This design was run with modified .lib files in place of the original ASAP7 PDK's. Gate delays, capacitances and power were changed (see the excerpt below), so these are not the results of the original ASAP7. The PDK's .lef, .gds and wire RC files are unchanged.

## src/rtl/gpr_wb_arbiter.sv

```systemverilog
// GPR write-back arbiter: datapath requests (A) compete with a 2-entry
// FIFO of secondary-unit offers (B); the FIFO is force-granted after
// STARVE_LIMIT consecutive losses.
// Ports: clk/rst; AReq/ASel/AData -> AAck; BValid/BSel/BData -> BReady;
// WE/WeSel/WData registered GPR write; QSel1/2 -> Hazard1/2; Count.
module gpr_wb_arbiter #(
  parameter int unsigned STARVE_LIMIT = 3
) (
  input  logic        clk,
  input  logic        rst,
  input  logic        AReq,
  input  logic [4:0]  ASel,
  input  logic [31:0] AData,
  output logic        AAck,
  input  logic        BValid,
  input  logic [4:0]  BSel,
  input  logic [31:0] BData,
  output logic        BReady,
  output logic        WE,
  output logic [4:0]  WeSel,
  output logic [31:0] WData,
  input  logic [4:0]  QSel1,
  input  logic [4:0]  QSel2,
  output logic        Hazard1,
  output logic        Hazard2,
  output logic [1:0]  Count
);

  localparam int unsigned SW = $clog2(STARVE_LIMIT + 2);
  localparam logic [SW-1:0] LIM = SW'(STARVE_LIMIT);

  logic [4:0]    sel_q  [2];
  logic [31:0]   data_q [2];
  logic          rd_ptr;
  logic          wr_ptr;
  logic [SW-1:0] starve;

  logic          fifo_ne;
  logic          force_b;
  logic          grant_a;
  logic          grant_b;
  logic          push;
  logic [4:0]    head_sel;
  logic [4:0]    tail_sel;
  logic [4:0]    win_sel;
  logic [31:0]   win_data;

  always_comb begin
    fifo_ne  = (Count != 2'd0);
    force_b  = fifo_ne && (starve == LIM);
    grant_a  = !rst && AReq && !force_b;
    grant_b  = !rst && fifo_ne && !grant_a;
    BReady   = !rst && (Count != 2'd2);
    push     = BValid && BReady;
    AAck     = grant_a;
    head_sel = sel_q[rd_ptr];
    tail_sel = sel_q[rd_ptr ^ 1'b1];
    win_sel  = grant_a ? ASel  : head_sel;
    win_data = grant_a ? AData : data_q[rd_ptr];
  end

  // Second entry is only valid when the FIFO is full.
  always_comb begin
    Hazard1 = (QSel1 != 5'd0) &&
      ((fifo_ne && head_sel == QSel1) ||
       (Count == 2'd2 && tail_sel == QSel1) ||
       (WE && WeSel == QSel1));
    Hazard2 = (QSel2 != 5'd0) &&
      ((fifo_ne && head_sel == QSel2) ||
       (Count == 2'd2 && tail_sel == QSel2) ||
       (WE && WeSel == QSel2));
  end

  always_ff @(posedge clk) begin
    if (push) begin
      sel_q[wr_ptr]  <= BSel;
      data_q[wr_ptr] <= BData;
    end
  end

  always_ff @(posedge clk) begin
    if (rst) begin
      rd_ptr <= 1'b0;
      wr_ptr <= 1'b0;
      Count  <= 2'd0;
    end else begin
      if (push)
        wr_ptr <= ~wr_ptr;
      if (grant_b)
        rd_ptr <= ~rd_ptr;
      unique case ({push, grant_b})
        2'b10:   Count <= Count + 2'd1;
        2'b01:   Count <= Count - 2'd1;
        default: Count <= Count;
      endcase
    end
  end

  always_ff @(posedge clk) begin
    if (rst) begin
      starve <= '0;
    end else if (grant_b || !fifo_ne) begin
      starve <= '0;
    end else if (starve != LIM) begin
      starve <= starve + 1'b1;
    end
  end

  // Writes to x0 are still consumed but never raise WE.
  always_ff @(posedge clk) begin
    if (rst) begin
      WE    <= 1'b0;
      WeSel <= 5'd0;
      WData <= 32'd0;
    end else if (grant_a || grant_b) begin
      WE    <= (win_sel != 5'd0);
      WeSel <= win_sel;
      WData <= win_data;
    end else begin
      WE <= 1'b0;
    end
  end

endmodule
```

## config.mk

```make
export PLATFORM = asap7
export DESIGN_NAME = gpr_wb_arbiter
export DESIGN_NICKNAME = d
export VERILOG_FILES = /design/src/rtl/gpr_wb_arbiter.sv
export SDC_FILE = /design/constraint.sdc
export NUM_CORES = 1
export LEC_CHECK = 0
export ABC_AREA = 0
export BUFFER_PORTS_ARGS = -buffer_cell BUFx3_ASAP7_75t_R
export CORE_ASPECT_RATIO = 0.6
export CORE_MARGIN = 0.5
export CORE_UTILIZATION = 45
export CORNER = WC
export CTS_CLUSTER_DIAMETER = 30
export DETAILED_ROUTE_END_ITERATION = 8
export PLACE_DENSITY = 0.69
export SKIP_CTS_REPAIR_TIMING = 1
export SLEW_MARGIN = 20
export SYNTH_ARGS = -nofsm -noshare
export SYNTH_HDL_FRONTEND = slang
export SYNTH_SLANG_ARGS = --single-unit
export WC_NLDM_LIB_FILES = /design/modified/asap7sc7p5t_AO_RVT_SS_nldm_211120.lib /design/modified/asap7sc7p5t_INVBUF_RVT_SS_nldm_220122.lib /design/modified/asap7sc7p5t_OA_RVT_SS_nldm_211120.lib /design/modified/asap7sc7p5t_SIMPLE_RVT_SS_nldm_211120.lib /design/modified/asap7sc7p5t_SEQ_RVT_SS_nldm_220123.lib
```

## constraint.sdc

```tcl
# times in ps, capacitances in fF
create_clock -name clk -period 460 [get_ports clk]
set_clock_uncertainty 10 [all_clocks]
set_input_delay 0 -clock clk [delete_from_list [all_inputs] [get_ports clk]]
set_output_delay 0 -clock clk [all_outputs]
set_load 10 [all_outputs]
```

## asap7_excerpts/config.mk

```make
# From asap7/config.mk (excerpt)
# The design's config.mk overrides what is set with ?=.
export DONT_USE_CELLS          = *x1p*_ASAP7* *xp*_ASAP7*
export DONT_USE_CELLS          += SDF* ICG*
export IO_PLACER_H             ?= M4
export IO_PLACER_V             ?= M5
export PLACE_DENSITY ?= 0.60
export MIN_ROUTING_LAYER       ?= M2
export MIN_CLK_ROUTING_LAYER   ?= M4
export MAX_ROUTING_LAYER       ?= M7
```

## asap7_excerpts/tech.lef

```lef
# From asap7/lef/asap7_tech_1x_201209.lef (excerpt)
LAYER M1
  TYPE ROUTING ;
  DIRECTION VERTICAL ;
  PITCH 0.036 ;
  WIDTH 0.018 ;
END M1
LAYER M2
  TYPE ROUTING ;
  DIRECTION HORIZONTAL ;
  WIDTH 0.018 ;
  PITCH 0.045 0.036 ;
END M2
LAYER M3
  TYPE ROUTING ;
  DIRECTION VERTICAL ;
  PITCH 0.036 ;
  WIDTH 0.018 ;
END M3
LAYER M4
  TYPE ROUTING ;
  DIRECTION HORIZONTAL ;
  PITCH 0.048 ;
  WIDTH 0.024 ;
END M4
LAYER M5
  TYPE ROUTING ;
  DIRECTION VERTICAL ;
  PITCH 0.048 ;
  WIDTH 0.024 ;
END M5
LAYER M6
  TYPE ROUTING ;
  DIRECTION HORIZONTAL ;
  PITCH 0.064 ;
  WIDTH 0.032 ;
END M6
LAYER M7
  TYPE ROUTING ;
  DIRECTION VERTICAL ;
  PITCH 0.064 ;
  WIDTH 0.032 ;
  TYPE ROUTING ;
  DIRECTION VERTICAL ;
END M7
# From asap7/lef/asap7sc7p5t_28_R_1x_220121a.lef (excerpt)
SITE asap7sc7p5t
  CLASS CORE ;
  SIZE 0.054 BY 0.270 ;
END asap7sc7p5t
```

## asap7_excerpts/setRC.tcl

```tcl
# From asap7/setRC.tcl (excerpt)
# kohm/um and fF/um, for estimates until the routed wires are extracted.
set_layer_rc -layer M2 -resistance 4.62311E-02 -capacitance 1.84542E-01
set_layer_rc -layer M3 -resistance 3.63251E-02 -capacitance 1.53955E-01
set_layer_rc -layer M4 -resistance 2.03083E-02 -capacitance 1.89434E-01
set_layer_rc -layer M5 -resistance 1.93005E-02 -capacitance 1.71593E-01
set_layer_rc -layer M6 -resistance 1.18619E-02 -capacitance 1.76146E-01
set_layer_rc -layer M7 -resistance 1.25311E-02 -capacitance 1.47030E-01
set_wire_rc -signal -resistance 3.23151E-02 -capacitance 1.73323E-01
set_wire_rc -clock -resistance 5.13971E-02 -capacitance 1.44549E-01
```

## asap7_excerpts/modified/cells.lib

```liberty
/* modified .lib: these are not the original PDK's values */
/* Excerpt of the modified library that the flow read. It holds, for a selection of cell families,
   the type with the most instances after synthesis (run 1). It also covers part of the worst setup
   path after layout (run 1). Some of that path's arcs have their delay table, with only the index
   points near the path's slews and loads. Where several tables fit an arc's edges, the slowest sets
   its delay; tables that set no delay on this path are left out. Further tables are examples, with
   their first few index points only. Units and nominal conditions, the same in each file, are given
   once. Other cells, attributes and tables are omitted. */
/* /design/modified/asap7sc7p5t_AO_RVT_SS_nldm_211120.lib (modified) */
library (asap7sc7p5t_AO_RVT_SS_nldm_211120) {
  delay_model : table_lookup;
  capacitive_load_unit (1,ff);
  leakage_power_unit : "1pW";
  time_unit : "1ps";
  voltage_unit : "1V";
  nom_voltage : 0.63;
  lu_table_template (delay_template_7x7_x1) {
    variable_1 : input_net_transition;
    variable_2 : total_output_net_capacitance;
  }
  power_lut_template (power_template_7x7_x1) {
    variable_1 : input_transition_time;
    variable_2 : total_output_net_capacitance;
  }
  cell (AO21x1_ASAP7_75t_R) {
    area : 0.08748;
    leakage_power () {
      value : 1021.16;
    }
    pin (Y) {
      direction : output;
      function : "(A1 * A2) + (B)";
      max_capacitance : 46.08;
      internal_power () {
        related_pin : "B";
        when : "(!A1 * !A2)";
        rise_power (power_template_7x7_x1) {
          index_1 ("5, 10");
          index_2 ("0.72, 1.44, 2.88");
          values ( \
            "0.105686, 0.109153, 0.111803", \
            "0.102625, 0.106226, 0.109126" \
          );
        }
      }
    }
    pin (A1) {
      direction : input;
      capacitance : 0.617407;
    }
    pin (A2) {
      direction : input;
      capacitance : 0.633902;
    }
    pin (B) {
      direction : input;
      capacitance : 0.634969;
    }
  }
  cell (AO21x2_ASAP7_75t_R) {
    area : 0.10206;
    pin (Y) {
      direction : output;
      function : "(A1 * A2) + (B)";
      max_capacitance : 92.16;
      timing () {
        related_pin : "B";
        timing_sense : positive_unate;
        timing_type : combinational;
        when : "(!A1 * A2)";
        cell_fall (delay_template_7x7_x1) {
          index_1 ("5, 10, 20");
          index_2 ("2.88, 5.76");
          values ( \
            "28.0154, 33.5986", \
            "28.8392, 34.4209", \
            "30.3512, 35.9384" \
          );
        }
      }
    }
    pin (A1) {
      direction : input;
      capacitance : 0.617944;
    }
    pin (A2) {
      direction : input;
      capacitance : 0.635623;
    }
    pin (B) {
      direction : input;
      capacitance : 0.636346;
    }
  }
}
/* /design/modified/asap7sc7p5t_INVBUF_RVT_SS_nldm_220122.lib (modified) */
library (asap7sc7p5t_INVBUF_RVT_SS_nldm_211120) {
  lu_table_template (delay_template_7x7_x1) {
    variable_1 : input_net_transition;
    variable_2 : total_output_net_capacitance;
  }
  cell (BUFx2_ASAP7_75t_R) {
    area : 0.0729;
    leakage_power () {
      value : 1772.75;
    }
    pin (Y) {
      direction : output;
      function : "A";
      max_capacitance : 92.16;
    }
    pin (A) {
      direction : input;
      capacitance : 0.410265;
    }
  }
  cell (BUFx3_ASAP7_75t_R) {
    area : 0.08748;
    pin (Y) {
      direction : output;
      function : "A";
      max_capacitance : 92.16;
      timing () {
        related_pin : "A";
        timing_sense : positive_unate;
        timing_type : combinational;
        cell_rise (delay_template_7x7_x1) {
          index_1 ("5, 10, 20");
          index_2 ("2.88, 5.76, 11.52, 23.04");
          values ( \
            "16.2479, 20.5302, 28.6244, 44.5012", \
            "17.372, 21.6626, 29.7605, 45.638", \
            "19.7613, 24.046, 32.1411, 48.0204" \
          );
        }
      }
    }
    pin (A) {
      direction : input;
      capacitance : 0.476043;
    }
  }
  cell (INVx1_ASAP7_75t_R) {
    area : 0.04374;
    leakage_power () {
      value : 424.295;
    }
    pin (Y) {
      direction : output;
      function : "!A";
      max_capacitance : 46.08;
      timing () {
        related_pin : "A";
        timing_sense : negative_unate;
        timing_type : combinational;
        cell_rise (delay_template_7x7_x1) {
          index_1 ("5, 10, 20");
          index_2 ("0.72, 1.44, 2.88");
          values ( \
            "8.74371, 12.8685, 21.0133", \
            "10.3008, 14.4541, 22.6082", \
            "13.3848, 17.6253, 25.7977" \
          );
        }
      }
    }
    pin (A) {
      direction : input;
      capacitance : 0.4688;
    }
  }
}
/* /design/modified/asap7sc7p5t_OA_RVT_SS_nldm_211120.lib (modified) */
library (asap7sc7p5t_OA_RVT_SS_nldm_211120) {
  lu_table_template (delay_template_7x7_x1) {
    variable_1 : input_net_transition;
    variable_2 : total_output_net_capacitance;
  }
  power_lut_template (power_template_7x7_x1) {
    variable_1 : input_transition_time;
    variable_2 : total_output_net_capacitance;
  }
  cell (OA211x2_ASAP7_75t_R) {
    area : 0.11664;
    leakage_power () {
      value : 1616.2;
    }
    pin (Y) {
      direction : output;
      function : "(A1 * B * C) + (A2 * B * C)";
      max_capacitance : 92.16;
      timing () {
        related_pin : "A1";
        timing_sense : positive_unate;
        timing_type : combinational;
        cell_rise (delay_template_7x7_x1) {
          index_1 ("5, 10, 20");
          index_2 ("1.44, 2.88");
          values ( \
            "25.7271, 30.1637", \
            "26.6706, 31.0963", \
            "28.6842, 33.1229" \
          );
        }
      }
      internal_power () {
        related_pin : "C";
        when : "(!A1 * A2 * B)";
        rise_power (power_template_7x7_x1) {
          index_1 ("5, 10, 20");
          index_2 ("1.44, 2.88");
          values ( \
            "0.178813, 0.183499", \
            "0.177972, 0.182672", \
            "0.176492, 0.181565" \
          );
        }
      }
    }
    pin (A1) {
      direction : input;
      capacitance : 0.515871;
    }
    pin (A2) {
      direction : input;
      capacitance : 0.548799;
    }
    pin (B) {
      direction : input;
      capacitance : 0.416034;
    }
    pin (C) {
      direction : input;
      capacitance : 0.427678;
    }
  }
}
/* /design/modified/asap7sc7p5t_SIMPLE_RVT_SS_nldm_211120.lib (modified) */
library (asap7sc7p5t_SIMPLE_RVT_SS_nldm_211120) {
  lu_table_template (delay_template_7x7_x1) {
    variable_1 : input_net_transition;
    variable_2 : total_output_net_capacitance;
  }
  cell (AND2x2_ASAP7_75t_R) {
    area : 0.08748;
    leakage_power () {
      value : 1287.32;
    }
    pin (Y) {
      direction : output;
      function : "(A * B)";
      max_capacitance : 92.16;
    }
    pin (A) {
      direction : input;
      capacitance : 0.55042;
    }
    pin (B) {
      direction : input;
      capacitance : 0.603177;
    }
  }
  cell (AND2x4_ASAP7_75t_R) {
    area : 0.1458;
    pin (Y) {
      direction : output;
      function : "(A * B)";
      max_capacitance : 184.32;
      timing () {
        related_pin : "B";
        timing_sense : positive_unate;
        timing_type : combinational;
        cell_fall (delay_template_7x7_x1) {
          index_1 ("40, 80");
          index_2 ("2.88, 5.76");
          values ( \
            "27.6467, 30.7962", \
            "35.2325, 38.6654" \
          );
        }
      }
    }
    pin (A) {
      direction : input;
      capacitance : 1.17196;
    }
    pin (B) {
      direction : input;
      capacitance : 1.12529;
    }
  }
  cell (AND4x1_ASAP7_75t_R) {
    area : 0.10206;
    pin (Y) {
      direction : output;
      function : "(A * B * C * D)";
      max_capacitance : 46.08;
      timing () {
        related_pin : "D";
        timing_sense : positive_unate;
        timing_type : combinational;
        cell_rise (delay_template_7x7_x1) {
          index_1 ("10, 20");
          index_2 ("0.72, 1.44, 2.88");
          values ( \
            "31.168, 35.7189, 43.4253", \
            "32.4997, 37.0625, 44.7514" \
          );
        }
      }
    }
    pin (A) {
      direction : input;
      capacitance : 0.680265;
    }
    pin (B) {
      direction : input;
      capacitance : 0.628457;
    }
    pin (C) {
      direction : input;
      capacitance : 0.62399;
    }
    pin (D) {
      direction : input;
      capacitance : 0.647572;
    }
  }
  cell (NAND2x1_ASAP7_75t_R) {
    area : 0.08748;
    leakage_power () {
      value : 805.721;
    }
    pin (Y) {
      direction : output;
      function : "(!A) + (!B)";
      max_capacitance : 46.08;
      timing () {
        related_pin : "A";
        timing_sense : negative_unate;
        timing_type : combinational;
        cell_rise (delay_template_7x7_x1) {
          index_1 ("5, 10, 20");
          index_2 ("0.72, 1.44");
          values ( \
            "10.8693, 14.3158", \
            "12.0632, 15.5393", \
            "14.632, 18.087" \
          );
        }
      }
    }
    pin (A) {
      direction : input;
      capacitance : 1.15612;
    }
    pin (B) {
      direction : input;
      capacitance : 1.15556;
    }
  }
  cell (NOR2x1_ASAP7_75t_R) {
    area : 0.08748;
    leakage_power () {
      value : 852.094;
    }
    pin (Y) {
      direction : output;
      function : "(!A * !B)";
      max_capacitance : 46.08;
      timing () {
        related_pin : "A";
        timing_sense : negative_unate;
        timing_type : combinational;
        cell_rise (delay_template_7x7_x1) {
          index_1 ("5, 10, 20");
          index_2 ("0.72, 1.44, 2.88");
          values ( \
            "16.0364, 21.384, 31.9625", \
            "17.9133, 23.3006, 33.9226", \
            "21.1625, 26.5901, 37.2767" \
          );
        }
      }
    }
    pin (A) {
      direction : input;
      capacitance : 0.949607;
    }
    pin (B) {
      direction : input;
      capacitance : 0.965211;
    }
  }
  cell (OR3x1_ASAP7_75t_R) {
    area : 0.08748;
    leakage_power () {
      value : 709.027;
    }
    pin (Y) {
      direction : output;
      function : "(A) + (B) + (C)";
      max_capacitance : 46.08;
      timing () {
        related_pin : "C";
        timing_sense : positive_unate;
        timing_type : combinational;
        cell_rise (delay_template_7x7_x1) {
          index_1 ("10, 20");
          index_2 ("0.72, 1.44");
          values ( \
            "24.5572, 30.0062", \
            "28.4257, 33.8676" \
          );
        }
      }
    }
    pin (A) {
      direction : input;
      capacitance : 0.450327;
    }
    pin (B) {
      direction : input;
      capacitance : 0.41894;
    }
    pin (C) {
      direction : input;
      capacitance : 0.419368;
    }
  }
  cell (XOR2x2_ASAP7_75t_R) {
    area : 0.16038;
    leakage_power () {
      value : 2205.33;
    }
    pin (Y) {
      direction : output;
      function : "(A * !B) + (!A * B)";
      max_capacitance : 92.16;
      timing () {
        related_pin : "B";
        timing_sense : negative_unate;
        timing_type : combinational;
        when : "A";
        cell_rise (delay_template_7x7_x1) {
          index_1 ("20, 40");
          index_2 ("1.44, 2.88");
          values ( \
            "62.8842, 69.9443", \
            "70.7213, 77.7619" \
          );
        }
      }
    }
    pin (A) {
      direction : input;
      capacitance : 0.686277;
    }
    pin (B) {
      direction : input;
      capacitance : 0.729936;
    }
  }
}
/* /design/modified/asap7sc7p5t_SEQ_RVT_SS_nldm_220123.lib (modified) */
library (asap7sc7p5t_SEQ_RVT_SS_nldm_220123) {
  lu_table_template (delay_template_7x7) {
    variable_1 : input_net_transition;
    variable_2 : total_output_net_capacitance;
  }
  power_lut_template (passive_power_template_7x1) {
    variable_1 : input_transition_time;
  }
  cell (DFFHQNx1_ASAP7_75t_R) {
    area : 0.2916;
    leakage_power () {
      value : 3431.58;
    }
    pin (QN) {
      direction : output;
      function : "IQN";
      max_capacitance : 46.08;
    }
    pin (CLK) {
      direction : input;
      capacitance : 0.504701;
      internal_power () {
        when : "(!D * !QN)";
        fall_power (passive_power_template_7x1) {
          index_1 ("5, 10");
          values ( \
            "0.704031, 0.70075" \
          );
        }
      }
    }
    pin (D) {
      direction : input;
      capacitance : 0.59294;
    }
    ff (IQN,IQNN) {
      clocked_on : "CLK";
      next_state : "!D";
    }
  }
  cell (DFFHQNx2_ASAP7_75t_R) {
    area : 0.30618;
    pin (QN) {
      direction : output;
      function : "IQN";
      max_capacitance : 92.16;
      timing () {
        related_pin : "CLK";
        timing_sense : non_unate;
        timing_type : rising_edge;
        cell_fall (delay_template_7x7) {
          index_1 ("10, 20");
          index_2 ("2.88, 5.76, 11.52");
          values ( \
            "81.1135, 93.3012, 110.6", \
            "84.0672, 96.1942, 113.518" \
          );
        }
      }
    }
    pin (CLK) {
      direction : input;
      capacitance : 0.506432;
    }
    pin (D) {
      direction : input;
      capacitance : 0.59334;
    }
    ff (IQN,IQNN) {
      clocked_on : "CLK";
      next_state : "!D";
    }
  }
}
```

Results with the modified .lib:
Use of the excerpt's cells after synthesis (run 1)
Cells by type: DFFHQNx1 (count 120, area of all instances 34.992 um2); AO21x1 (count 86, area of all instances 7.523 um2); INVx1 (count 83, area of all instances 3.630 um2); OA211x2 (count 76, area of all instances 8.865 um2); NOR2x1 (count 75, area of all instances 6.561 um2); AND2x2 (count 40, area of all instances 3.499 um2); BUFx2 (count 39, area of all instances 2.843 um2); XOR2x2 (count 30, area of all instances 4.811 um2); AND4x1 (count 14, area of all instances 1.429 um2); AO21x2 (count 4, area of all instances 0.408 um2); BUFx3 (count 4, area of all instances 0.350 um2); OR3x1 (count 4, area of all instances 0.350 um2); AND2x4 (count 3, area of all instances 0.437 um2); NAND2x1 (count 2, area of all instances 0.175 um2); types not in the excerpt (14) (count 69, area of all instances 9.083 um2); total (count 649, area of all instances 84.958 um2).

Slew, load and delay along the final worst setup path (run 1)
Extracted parasitics: loads include the wires, and delays are computed at the effective capacitance, not at the whole load.

Path type: register to output. Clock arrival at the launching flip-flop: 67.8 ps.

Arc by arc: DFFHQNx2 (pins CLK -> QN, edges rise -> fall, input wire delay 0.0 ps, input slew 12.9 ps, fanout 9, load 7.71 fF, arc delay 99.5 ps); AND2x4 (pins B -> Y, edges fall -> fall, input wire delay 1.1 ps, input slew 62.9 ps, fanout 1, load 0.81 fF, arc delay 29.6 ps); AO21x2 (pins B -> Y, edges fall -> fall, input wire delay 0.1 ps, input slew 8.2 ps, fanout 4, load 4.08 fF, arc delay 30.5 ps); XOR2x2 (pins B -> Y, edges fall -> rise, input wire delay 0.8 ps, input slew 21.0 ps, fanout 1, load 0.87 fF, arc delay 60.5 ps); AND4x1 (pins D -> Y, edges rise -> rise, input wire delay 0.1 ps, input slew 18.7 ps, fanout 1, load 0.82 fF, arc delay 32.9 ps); AND4x1 (pins C -> Y, edges rise -> rise, input wire delay 0.1 ps, input slew 16.8 ps, fanout 1, load 0.49 fF, arc delay 30.2 ps); OR3x1 (pins C -> Y, edges rise -> rise, input wire delay 0.0 ps, input slew 14.7 ps, fanout 1, load 0.60 fF, arc delay 25.5 ps); BUFx3 (pins A -> Y, edges rise -> rise, input wire delay 0.1 ps, input slew 15.3 ps, fanout 1, load 10.16 fF, arc delay 28.6 ps).

Data arrival time: 408.3 ps. Data required time: 450.0 ps. Setup slack: 41.7 ps.

Results with the modified .lib:
==> impl_results.md, run 1 <==
* Initial core utilization at 0.4569
* Mapped Cells at ~650
* Nets at approximately 1000
* H-tree Lvls at 4
* Mapped Area at around 85 µm²
* Data arrival, critical path at 408 ps
* Hold EP: data_q[1][19]$_DFFE_PP_
* Most frequent cell after synthesis: DFFHQNx1
* Remaining DRCs at 0
* Syn Area/Cell at 0.1309 µm²
* Hold path cells at 2
* Final slew viol count at 0
* Net count after synthesis at 737
* Synth top area share at 0.4119
* Top cells by area, synth: DFFHQNx1 (41%), OA211x2 (10%), AO21x1 (8.9%)
* Required @ worst endpoint at 450 ps
* CP max stage delay at 100 ps
* Core ar. at roughly 190 µm²
* GP Congestion at between 0.5 and 0.6
* Later-pin clock latency in the skew report at between 60 and 70 ps
* DRT Pass-1 Iters at 4
* Worst-path maximum fanout at 9
* Main combinational cell family by area after synthesis: compound AO/OA/AOI/OAI gates
* Final Hold Viols at 52
* Min-delay worst type: in2reg
* Hold Slack at -57.82 ps
* Largest net degree at the start of global routing at 46
* CTS Buffer Depth at 2
* First-pass GRT wire length at 2.820 mm
* Measured slew at the worst slew-check pin at just over 200 ps
* CTS Root Cell: BUFx4
* Top post-synthesis cells by count: DFFHQNx1 (120), AO21x1 (86), INVx1 (83), OA211x2 (76), NOR2x1 (75)
* Via density at 6.816
* Critical Path Slowest Stage Cell: DFFHQNx2
* Fin crit period at 418.3 ps
* IO Port Bufs at between 100 and 150
* Die width at 18.74 µm
* Compound-Gate Fraction of Synth Area at 0.2689
* Setup TNS at 0 ps
* Overflow after GRT at 0
* Post-synthesis xor/xnor area fraction at 0.05663
* Netlist cell types at 28
* Clock slew at reported path FFs at ~13 ps
* Synthesis Warnings at 1
* Levels on crit path at 7
* CTS tree: done
* CP Class: reg2out
* Diodes inserted at 0
* Worst flop-to-flop path startpoint: Count[0]$_SDFFE_PP0P_
* Synth Register Bits at 120
* Top Ports at 132
* Final setup fails at 0
* Unrepaired setup endpoints after global routing: false
* Peak VDD IR at 0.003184 V
* Hold Startpoint: BData[19]
* Placement Setup Slack at between 100 and 150 ps
* Share of cells above drive strength 1 at 0.5513
* Power Dens Cells at between 9000 and 10000 nW/µm²
* Die area at approximately 220 µm²
* Row Count at 39
* Post-route ant nets at 0
* R2R depth at 7
* Delay-heaviest family, CP: simple AND/OR/NAND/NOR gates
* Via count of the first global-routing pass at a little under 6000
* Final wirelength at 1.914 mm
* Vias at 6973
* Status: finished with violations
* Adder-Cell Fraction of Synth Area at 0
* Simple-gate share of the synthesized area at 0.1603
* Worst setup EP type: output port
* DRT iter0 DRCs at roughly 230
* F_max at 2390 MHz
* Worst Path Buf+Inv at 1
* Worst slew margin at 0.3602
* Asr flop ratio synth at 0
* Wire length per cell at ~1.9 µm
* Max_cap viols at 0
* FF-to-FF End: sel_q[1][0]$_DFFE_PP_
* Ys flop type: DFFHQNx1
* Critical path launch point type: flip-flop
* Failing checks: hold timing
* Dpl hpwl at roughly 1.3 mm
* Sequential fraction of the synthesis area at 0.4119
* Worst path cell trace: AND2x4 -> AO21x2 -> XOR2x2 -> AND4x1 -> AND4x1 -> OR3x1 -> BUFx3
* Syn-to-layout area delta at 33.05%
* Flop2flop setup slack at 80 ps
* Cell accounting for the most synthesized area: DFFHQNx1
* Gr usage total at 0.1028
* Cts bufs inserted at 17
* P_leak at about 1200 nW
* Clk sinks at between 100 and 150
* Cell mode on critical path: AND4x1
* Final worst slack at 41.66 ps
* Tcrit/Tclk final at 0.9094
* Die H at about 12 µm
[report_power, final]
part	internal, mW	switching [mW]
Clock	0.179	0.110
Sequential	0.496	0.0347
Combinational	0.193	0.113
Total	0.868	0.258
[registers in the layout (all words and copies together) (netlist names), named ones only]
signal,flops
WE,1
data_q,64
starve,3
wr_ptr,1
Count,2
rd_ptr,1
WData,32
sel_q,10
WeSel,5
[per-layer routing]
metal  vias up  global-route usage  wire length (µm)
M1        2787                   -                 -
M2        3641              0.2636               810
M3         460              0.1789               850
M4          85             0.04025               207
M5           0             0.02426                47
M6           0                   0                 0
M7           -                   0                 0
[worst register-to-register path: stages, from the launching register on]
cell and delay (ps):
DFFHQNx2 112, AND2x4 38, NOR2x2 25, AND3x1 31, BUFx3 53, NOR2x1 62
AO21x1 25, BUFx2 17
[worst max-delay path by stage]
stage | startpoint | slack, ps | endpoint
floorplan | starve[0]$_SDFFE_PP0P_ | 118 | WE$_SDFF_PP0_
global placement | flip-flop | 119 | Hazard1
detailed placement | Count[0]$_SDFFE_PP0P_ | 107 | data_q[1][20]$_DFFE_PP_
CTS | flip-flop | 42 | Hazard2
global route | rd_ptr$_SDFFE_PP0P_ | 27 | Hazard1
finish | flip-flop | 42 | Hazard2
[area by class of cell]
class / instances / area (µm²)
inverters: 86 / 3.849
clock buffers: 18 / 3.572
flip-flops and latches: 120 / 35.04
fillers: 928 / 72.90
clock inverters: 14 / 1.502
multi-input cells: 390 / 41.29
repair buffers: 317 / 25.52
well taps: 78 / 2.274
[cells in the final DEF (no fill, tap or decap), drive strengths merged, types with 4 or more instances in the layout]
master / n
AND2: 43
AND3: 4
AND4: 14
AO21: 90
AO221: 32
BUF: 335
DFFHQN: 120
INV: 99
NOR2: 76
OA21: 9
OA211: 76
OR3: 4
XOR2: 30
[through the flow]
stage	cells	util	hold WS, ps	power [mW]	area [µm²]
finish	1023	0.6079	-57.82	1.127	113.0
CTS	851	0.5405	-61.97	1.088	100.5
floorplan	649	-	-8.140	0.7587	84.96
global placement	819	0.5132	10.87	0.8008	95.43
detailed placement	819	0.5132	11.30	0.8044	95.43
global route	1023	0.6079	-60.85	1.152	113.0
[cell families (layout without fill, tap and decap cells)]
logic type	count (synthesis)	count (layout)
simple gates	149	149
buf+inv	139	435
xor+xnor	30	30
compound gates	211	211
flops	120	120
(Power assumes the default switching activity.)
==> run 2: changes to the inputs <==
PLACE_DENSITY = 0.71   (was 0.69)
clock period = 380 ps   (was 460 ps; I/O delays follow)
Results with the modified .lib:
==> impl_results.md, run 2 (synthesis gave the netlist of run 1 again) <==
* P_leak at 1220 nW (+3.0%)
* Placed Area at 95.60 µm² (+0.18%)
* DRT iter0 DRCs at 244 (+8.0%)
* Hold Slack at -57.56 ps (+0.2636 ps)
* Final wirelength at 1.957 mm (+2.2%)
* Cts bufs inserted at 17 (unchanged)
* DRT Pass-1 Iters at 4 (unchanged)
* Routed length on M4 at 181 µm (-13%)
* F_max at around 2500 MHz
* H-tree Lvls at 4 (unchanged)
* Dpl hpwl at 1.248 mm (-4.0%)
* Row Count at 39 (unchanged)
* Max_cap viols at 0 (unchanged)
* Dpl cells at 819 (unchanged)
* Worst path cell trace: AND2x4 -> AO21x2 -> XOR2x2 -> AND4x1 -> AND4x1 -> OR3x1 -> BUFx6f
* Remaining DRCs at 0 (unchanged)
* Data arrival, critical path at 396 ps (-12 ps)
* Sequential Area at 35.05 µm² (about the same)
* Measured slew at the worst slew-check pin at 130.4 ps (-74.35 ps)
* Top Metal Used: M5
* Status: finished with violations
* R2R depth at 8 (+1)
* Multi-input gate area at 41.35 µm² (+0.14%)
* Reg with most FFs: data_q
* CTS Buffer Depth at 2 (unchanged)
* Fillers at 918 (-1.1%)
* First-pass GRT wire length at 2.813 mm (-0.25%)
* M3 routed WL at 907 µm (+6.7%)
* Power Dens Cells at 12260 nW/µm² (+23%)
* IO Port Bufs at 131 (unchanged)
* Largest net degree at the start of global routing at 45 (-2.2%)
* Worst slew margin at 0.5925 (+0.2323)
* Final setup fails at 2 (+2)
* Tcrit/Tclk final at 1.068
* Design area at 114.2 µm² (+1.0%)
* Failing checks: hold timing, setup timing
* Vias at 6946 (-0.39%)
* Worst-path maximum fanout at 7 (-2)
* Tot Pwr at 1.400 mW (+24%)
* Final slew viol count at 0 (unchanged)
* CP max stage delay at 95 ps (-5 ps)
* Hold path cells at 2 (unchanged)
* Gr usage total at 0.1023 (-0.0004834)
* Unrepaired setup endpoints after global routing: true
* Later-pin clock latency in the skew report at 68 ps (about the same)
* Worst setup EP type: output port
* Core ar. at 185.9 µm² (unchanged)
* Top Registers: data_q x64, WData x32, sel_q x10
* Via count of the first global-routing pass at 5775 (-0.60%)
* CTS Root Cell: BUFx4
* Wire length per cell at 1.900 µm (+1.6%)
* Largest register FFs at 64 (unchanged)
* Overflow after GRT at 0 (unchanged)
* Wl on M2 at 807 µm (-0.37%)
* Clk sinks at 120 (unchanged)
* Die H at 11.64 µm (unchanged)
* Peak VDD IR at 0.004465 V (+40%)
* Most common cell after layout, fill and taps aside: BUFx2
* Placement Setup Slack at 42.55 ps (-64.86 ps)
* Final worst slack at -25.99 ps (-67.65 ps)
* Clock slew at reported path FFs at 13 ps (about the same)
* Cell mode on critical path: AND4x1
* Via density at 6.744 (-1.1%)
* GP Congestion at 0.5845 (+4.5%)
* CTS tree: done
* Nets at 1028 (+0.78%)
* Syn-to-layout area delta at 34.41%
* Final Hold Viols at 67 (+29%)
* Fin crit period at 406.0 ps
* Post-route ant nets at 0 (unchanged)
* CP Class: reg2out
* Share of cells above drive strength 1 at 0.5567 (+0.005400)
* Critical Path Slowest Stage Cell: DFFHQNx2
* Diodes inserted at 0 (unchanged)
* Top Ports at 132 (unchanged)
* Most frequent cells in the layout: BUFx2 (172), BUFx3 (144), DFFHQNx1 (116), AO21x1 (85), INVx1 (82)
* Die area at 218.2 µm² (unchanged)
* Min-delay worst type: in2reg
* Die width at 18.74 µm (unchanged)
* Initial core utilization at 0.4569 (unchanged)
* Required @ worst endpoint at 370 ps (-80 ps)
* Critical path launch point type: flip-flop
* Non-filler cells in the finished layout at 1030 (+0.68%)
## run 2: cell types whose count changed in the layout (fill, tap and decap cells not counted), sizes merged
cell and delta:
BUF +13, INV -5, CKINVDC -1
## run 2: cell type report
| class | count | share of cell area |
|---|---|---|
| sequential | 120 | 0.3069 |
| clock inverter | 8 | 0.006512 |
| clock buffer | 23 | 0.03818 |
| multi-input combinational | 390 | 0.3621 |
| timing repair buffer | 325 | 0.2326 |
| tap | 78 | 0.01992 |
| inverter | 86 | 0.03371 |
## run 2: worst paths after layout
path / startpoint / end / slack [ps]
min: BData[7] / data_q[1][7]$_DFFE_PP_ / -58
max: flip-flop / Hazard1 / -26
min reg2reg: starve[2]$_SDFFE_PP0P_ / starve[2]$_SDFFE_PP0P_ / 63
max reg2reg: Count[0]$_SDFFE_PP0P_ / data_q[0][21]$_DFFE_PP_ / 48
## run 2: per-stage QoR
stage | setup TNS (ps) | util
6_report | -49.61 | 0.6141
3_5_place_dp | 0 | 0.5142
3_3_place_gp | 0 | 0.5142
2_1_floorplan | 0 | -
5_1_grt | -70.43 | 0.6141
4_1_cts | -63.62 | 0.5416
## run 2: power breakdown
group / switching [mW] / total, mW / internal (mW) / leakage, nW
combinational: 0.141 / 0.388 / 0.246 / 738
sequential: 0.0413 / 0.642 / 0.600 / 391
clock: 0.126 / 0.370 / 0.244 / 91.4
## run 2: critical path, delay by kind of cell (launching register included)
family	cells	cell delay (ps)
buf+inv	1	23
simple gates	4	122
xor+xnor	1	57
flops	1	95
compound gates	1	29
## run 2: routing by layer
layer	track usage	up-vias
M7	0	-
M6	0	0
M5	0.02888	0
M4	0.03296	95
M3	0.1830	420
M2	0.2592	3629
M1	-	2802
==> run 3: changes to the inputs <==
BUFFER_PORTS_ARGS = not set   (was -buffer_cell BUFx3_ASAP7_75t_R)
CTS_CLUSTER_SIZE = 8   (was not set)
DONT_BUFFER_PORTS = 1   (was not set)
PLACE_DENSITY = not set   (was 0.71)
Results with the modified .lib:
==> impl_results.md, run 3 (synthesis gave the netlist of run 1 again) <==
* Status: finished with violations
* Failing checks: hold timing, setup timing
* Unrepaired setup endpoints after global routing: true
* Top Ports at 132 (unchanged)
* Share of cells above drive strength 1 at 0.4726 (-0.08415)
* F_max at 2531 MHz (+2.8%)
* Remaining DRCs at 0 (unchanged)
* Critical Path Slowest Stage Cell: DFFHQNx2
* IO Port Bufs at 0 (-100%)
* Worst path cell trace: BUFx6f -> AND2x4 -> AO21x2 -> XOR2x2 -> AND4x1 -> AND4x1 -> OR3x1 -> BUFx6f
* Worst Path Buf+Inv at 2 (+1)
* DRT Pass-1 Iters at 5 (+1)
* Initial core utilization at 0.4569 (unchanged)
* CP max stage delay at 75 ps (-20 ps)
* Final Hold Viols at 118 (+76%)
* Nets at 878 (-15%)
* Syn-to-layout area delta at 19.36%
* Via count of the first global-routing pass at 5086 (-12%)
* Clock slew at reported path FFs at 14 ps (about the same)
* Most frequent cells in the layout: BUFx2 (147), DFFHQNx1 (116), AO21x1 (85), INVx1 (82), OA211x2 (76)
* Fillers at 970 (+5.7%)
* Clk sinks at 120 (unchanged)
* Final worst slack at -15.05 ps (+10.94 ps)
* Final setup fails at 2 (unchanged)
* Row Count at 39 (unchanged)
* Later-pin clock latency in the skew report at 70 ps (+2 ps)
* Peak VDD IR at 0.004947 V (+11%)
* Diodes inserted at 0 (unchanged)
* Wire length per cell at 2.103 µm (+11%)
* Delay-heaviest family, CP: simple AND/OR/NAND/NOR gates
* Fin crit period at 395.0 ps (-10.94 ps)
* Die area at 218.2 µm² (unchanged)
* Cts bufs inserted at 17 (unchanged)
* CTS tree: done
* Power Dens Cells at 13330 nW/µm² (+8.7%)
* Largest register FFs at 64 (unchanged)
* Worst-path maximum fanout at 6 (-1)
* Gr usage total at 0.09954 (-0.002776)
* Worst slew margin at 0.5396 (-0.05291)
* Hold Slack at -64.80 ps (-7.241 ps)
* Min-delay worst type: in2reg
* M3 routed WL at 770 µm (-15%)
* CTS Buffer Depth at 2 (unchanged)
* Post-route ant nets at 0 (unchanged)
* Die width at 18.74 µm (unchanged)
* Vias at 6422 (-7.5%)
* Wl on M2 at 817 µm (+1.2%)
* P_leak at 1006 nW (-18%)
* GP Congestion at 0.5590 (-4.4%)
* Most common cell after layout, fill and taps aside: BUFx2
* Tcrit/Tclk final at 1.040 (-0.02880)
* Data arrival, critical path at 385 ps (-11 ps)
* Dpl hpwl at 1.205 mm (-3.5%)
* Required @ worst endpoint at 370 ps (about the same)
* CP Class: reg2out
* Final slew viol count at 0 (unchanged)
* Routed length on M4 at 204 µm (+13%)
* Measured slew at the worst slew-check pin at 147.3 ps (+16.93 ps)
* Die H at 11.64 µm (unchanged)
* CTS Root Cell: BUFx4
* Final wirelength at 1.851 mm (-5.4%)
* Via density at 7.298 (+8.2%)
* Core ar. at 185.9 µm² (unchanged)
* Overflow after GRT at 0 (unchanged)
* Max_cap viols at 0 (unchanged)
* Largest net degree at the start of global routing at 54 (+20%)
* Top Registers: data_q x64, WData x32, sel_q x10
* Reg with most FFs: data_q
* Worst setup EP type: output port
* Placement Setup Slack at 44.12 ps (+1.573 ps)
* First-pass GRT wire length at 2.665 mm (-5.3%)
* H-tree Lvls at 4 (unchanged)
* Critical path launch point type: flip-flop
* DRT iter0 DRCs at 214 (-12%)
-- run 3: worst paths after layout --
check             depth (start not counted)  slack, ps                   start                     end
setup / recovery                          8        -15               flip-flop                 Hazard1
hold / removal                            1        -65               AData[22]  WData[22]$_SDFFE_PP0P_
setup reg to reg                          7         19   Count[0]$_SDFFE_PP0P_  data_q[0][7]$_DFFE_PP_
hold reg to reg                           2         64  starve[2]$_SDFFE_PP0P_  starve[2]$_SDFFE_PP0P_
-- run 3: per-layer routing --
metal | up-vias | track usage | part of all wire
M1 | 2502 | - | -
M2 | 3374 | 0.2508 | 0.44
M3 | 456 | 0.1603 | 0.42
M4 | 90 | 0.05045 | 0.11
M5 | 0 | 0.03408 | 0.032
M6 | 0 | 0 | 0
M7 | - | 0 | 0
-- run 3: power breakdown --
group	total (mW)	internal, mW	switching [mW]
registers	0.642	0.600	0.0411
logic	0.334	0.204	0.129
clock network	0.377	0.251	0.126
-- run 3: layout make-up --
| class | count | area [µm²] | area share |
|---|---|---|---|
| Clock inverter | 8 | 0.7144 | 0.007045 |
| Timing Repair Buffer | 175 | 13.69 | 0.1350 |
| Clock buffer | 23 | 4.476 | 0.04414 |
| Sequential cell | 120 | 35.05 | 0.3457 |
| Tap cell | 78 | 2.274 | 0.02243 |
| Inverter | 86 | 3.849 | 0.03796 |
| Multi-Input combinational cell | 390 | 41.35 | 0.4078 |
-- run 3: per-stage QoR --
stage / cell area, µm² / std cells / util / TNS, ps / power [mW]
floorplan: 84.96 / 649 / - / 0 / 0.9183
finish: 101.4 / 880 / 0.5454 / -29.14 / 1.352
CTS: 89.80 / 725 / 0.4829 / -52.91 / 1.306
detailed placement: 84.61 / 694 / 0.4550 / 0 / 0.9346
global route: 101.4 / 880 / 0.5454 / -50.70 / 1.381
global placement: 84.61 / 694 / 0.4550 / 0 / 0.9312
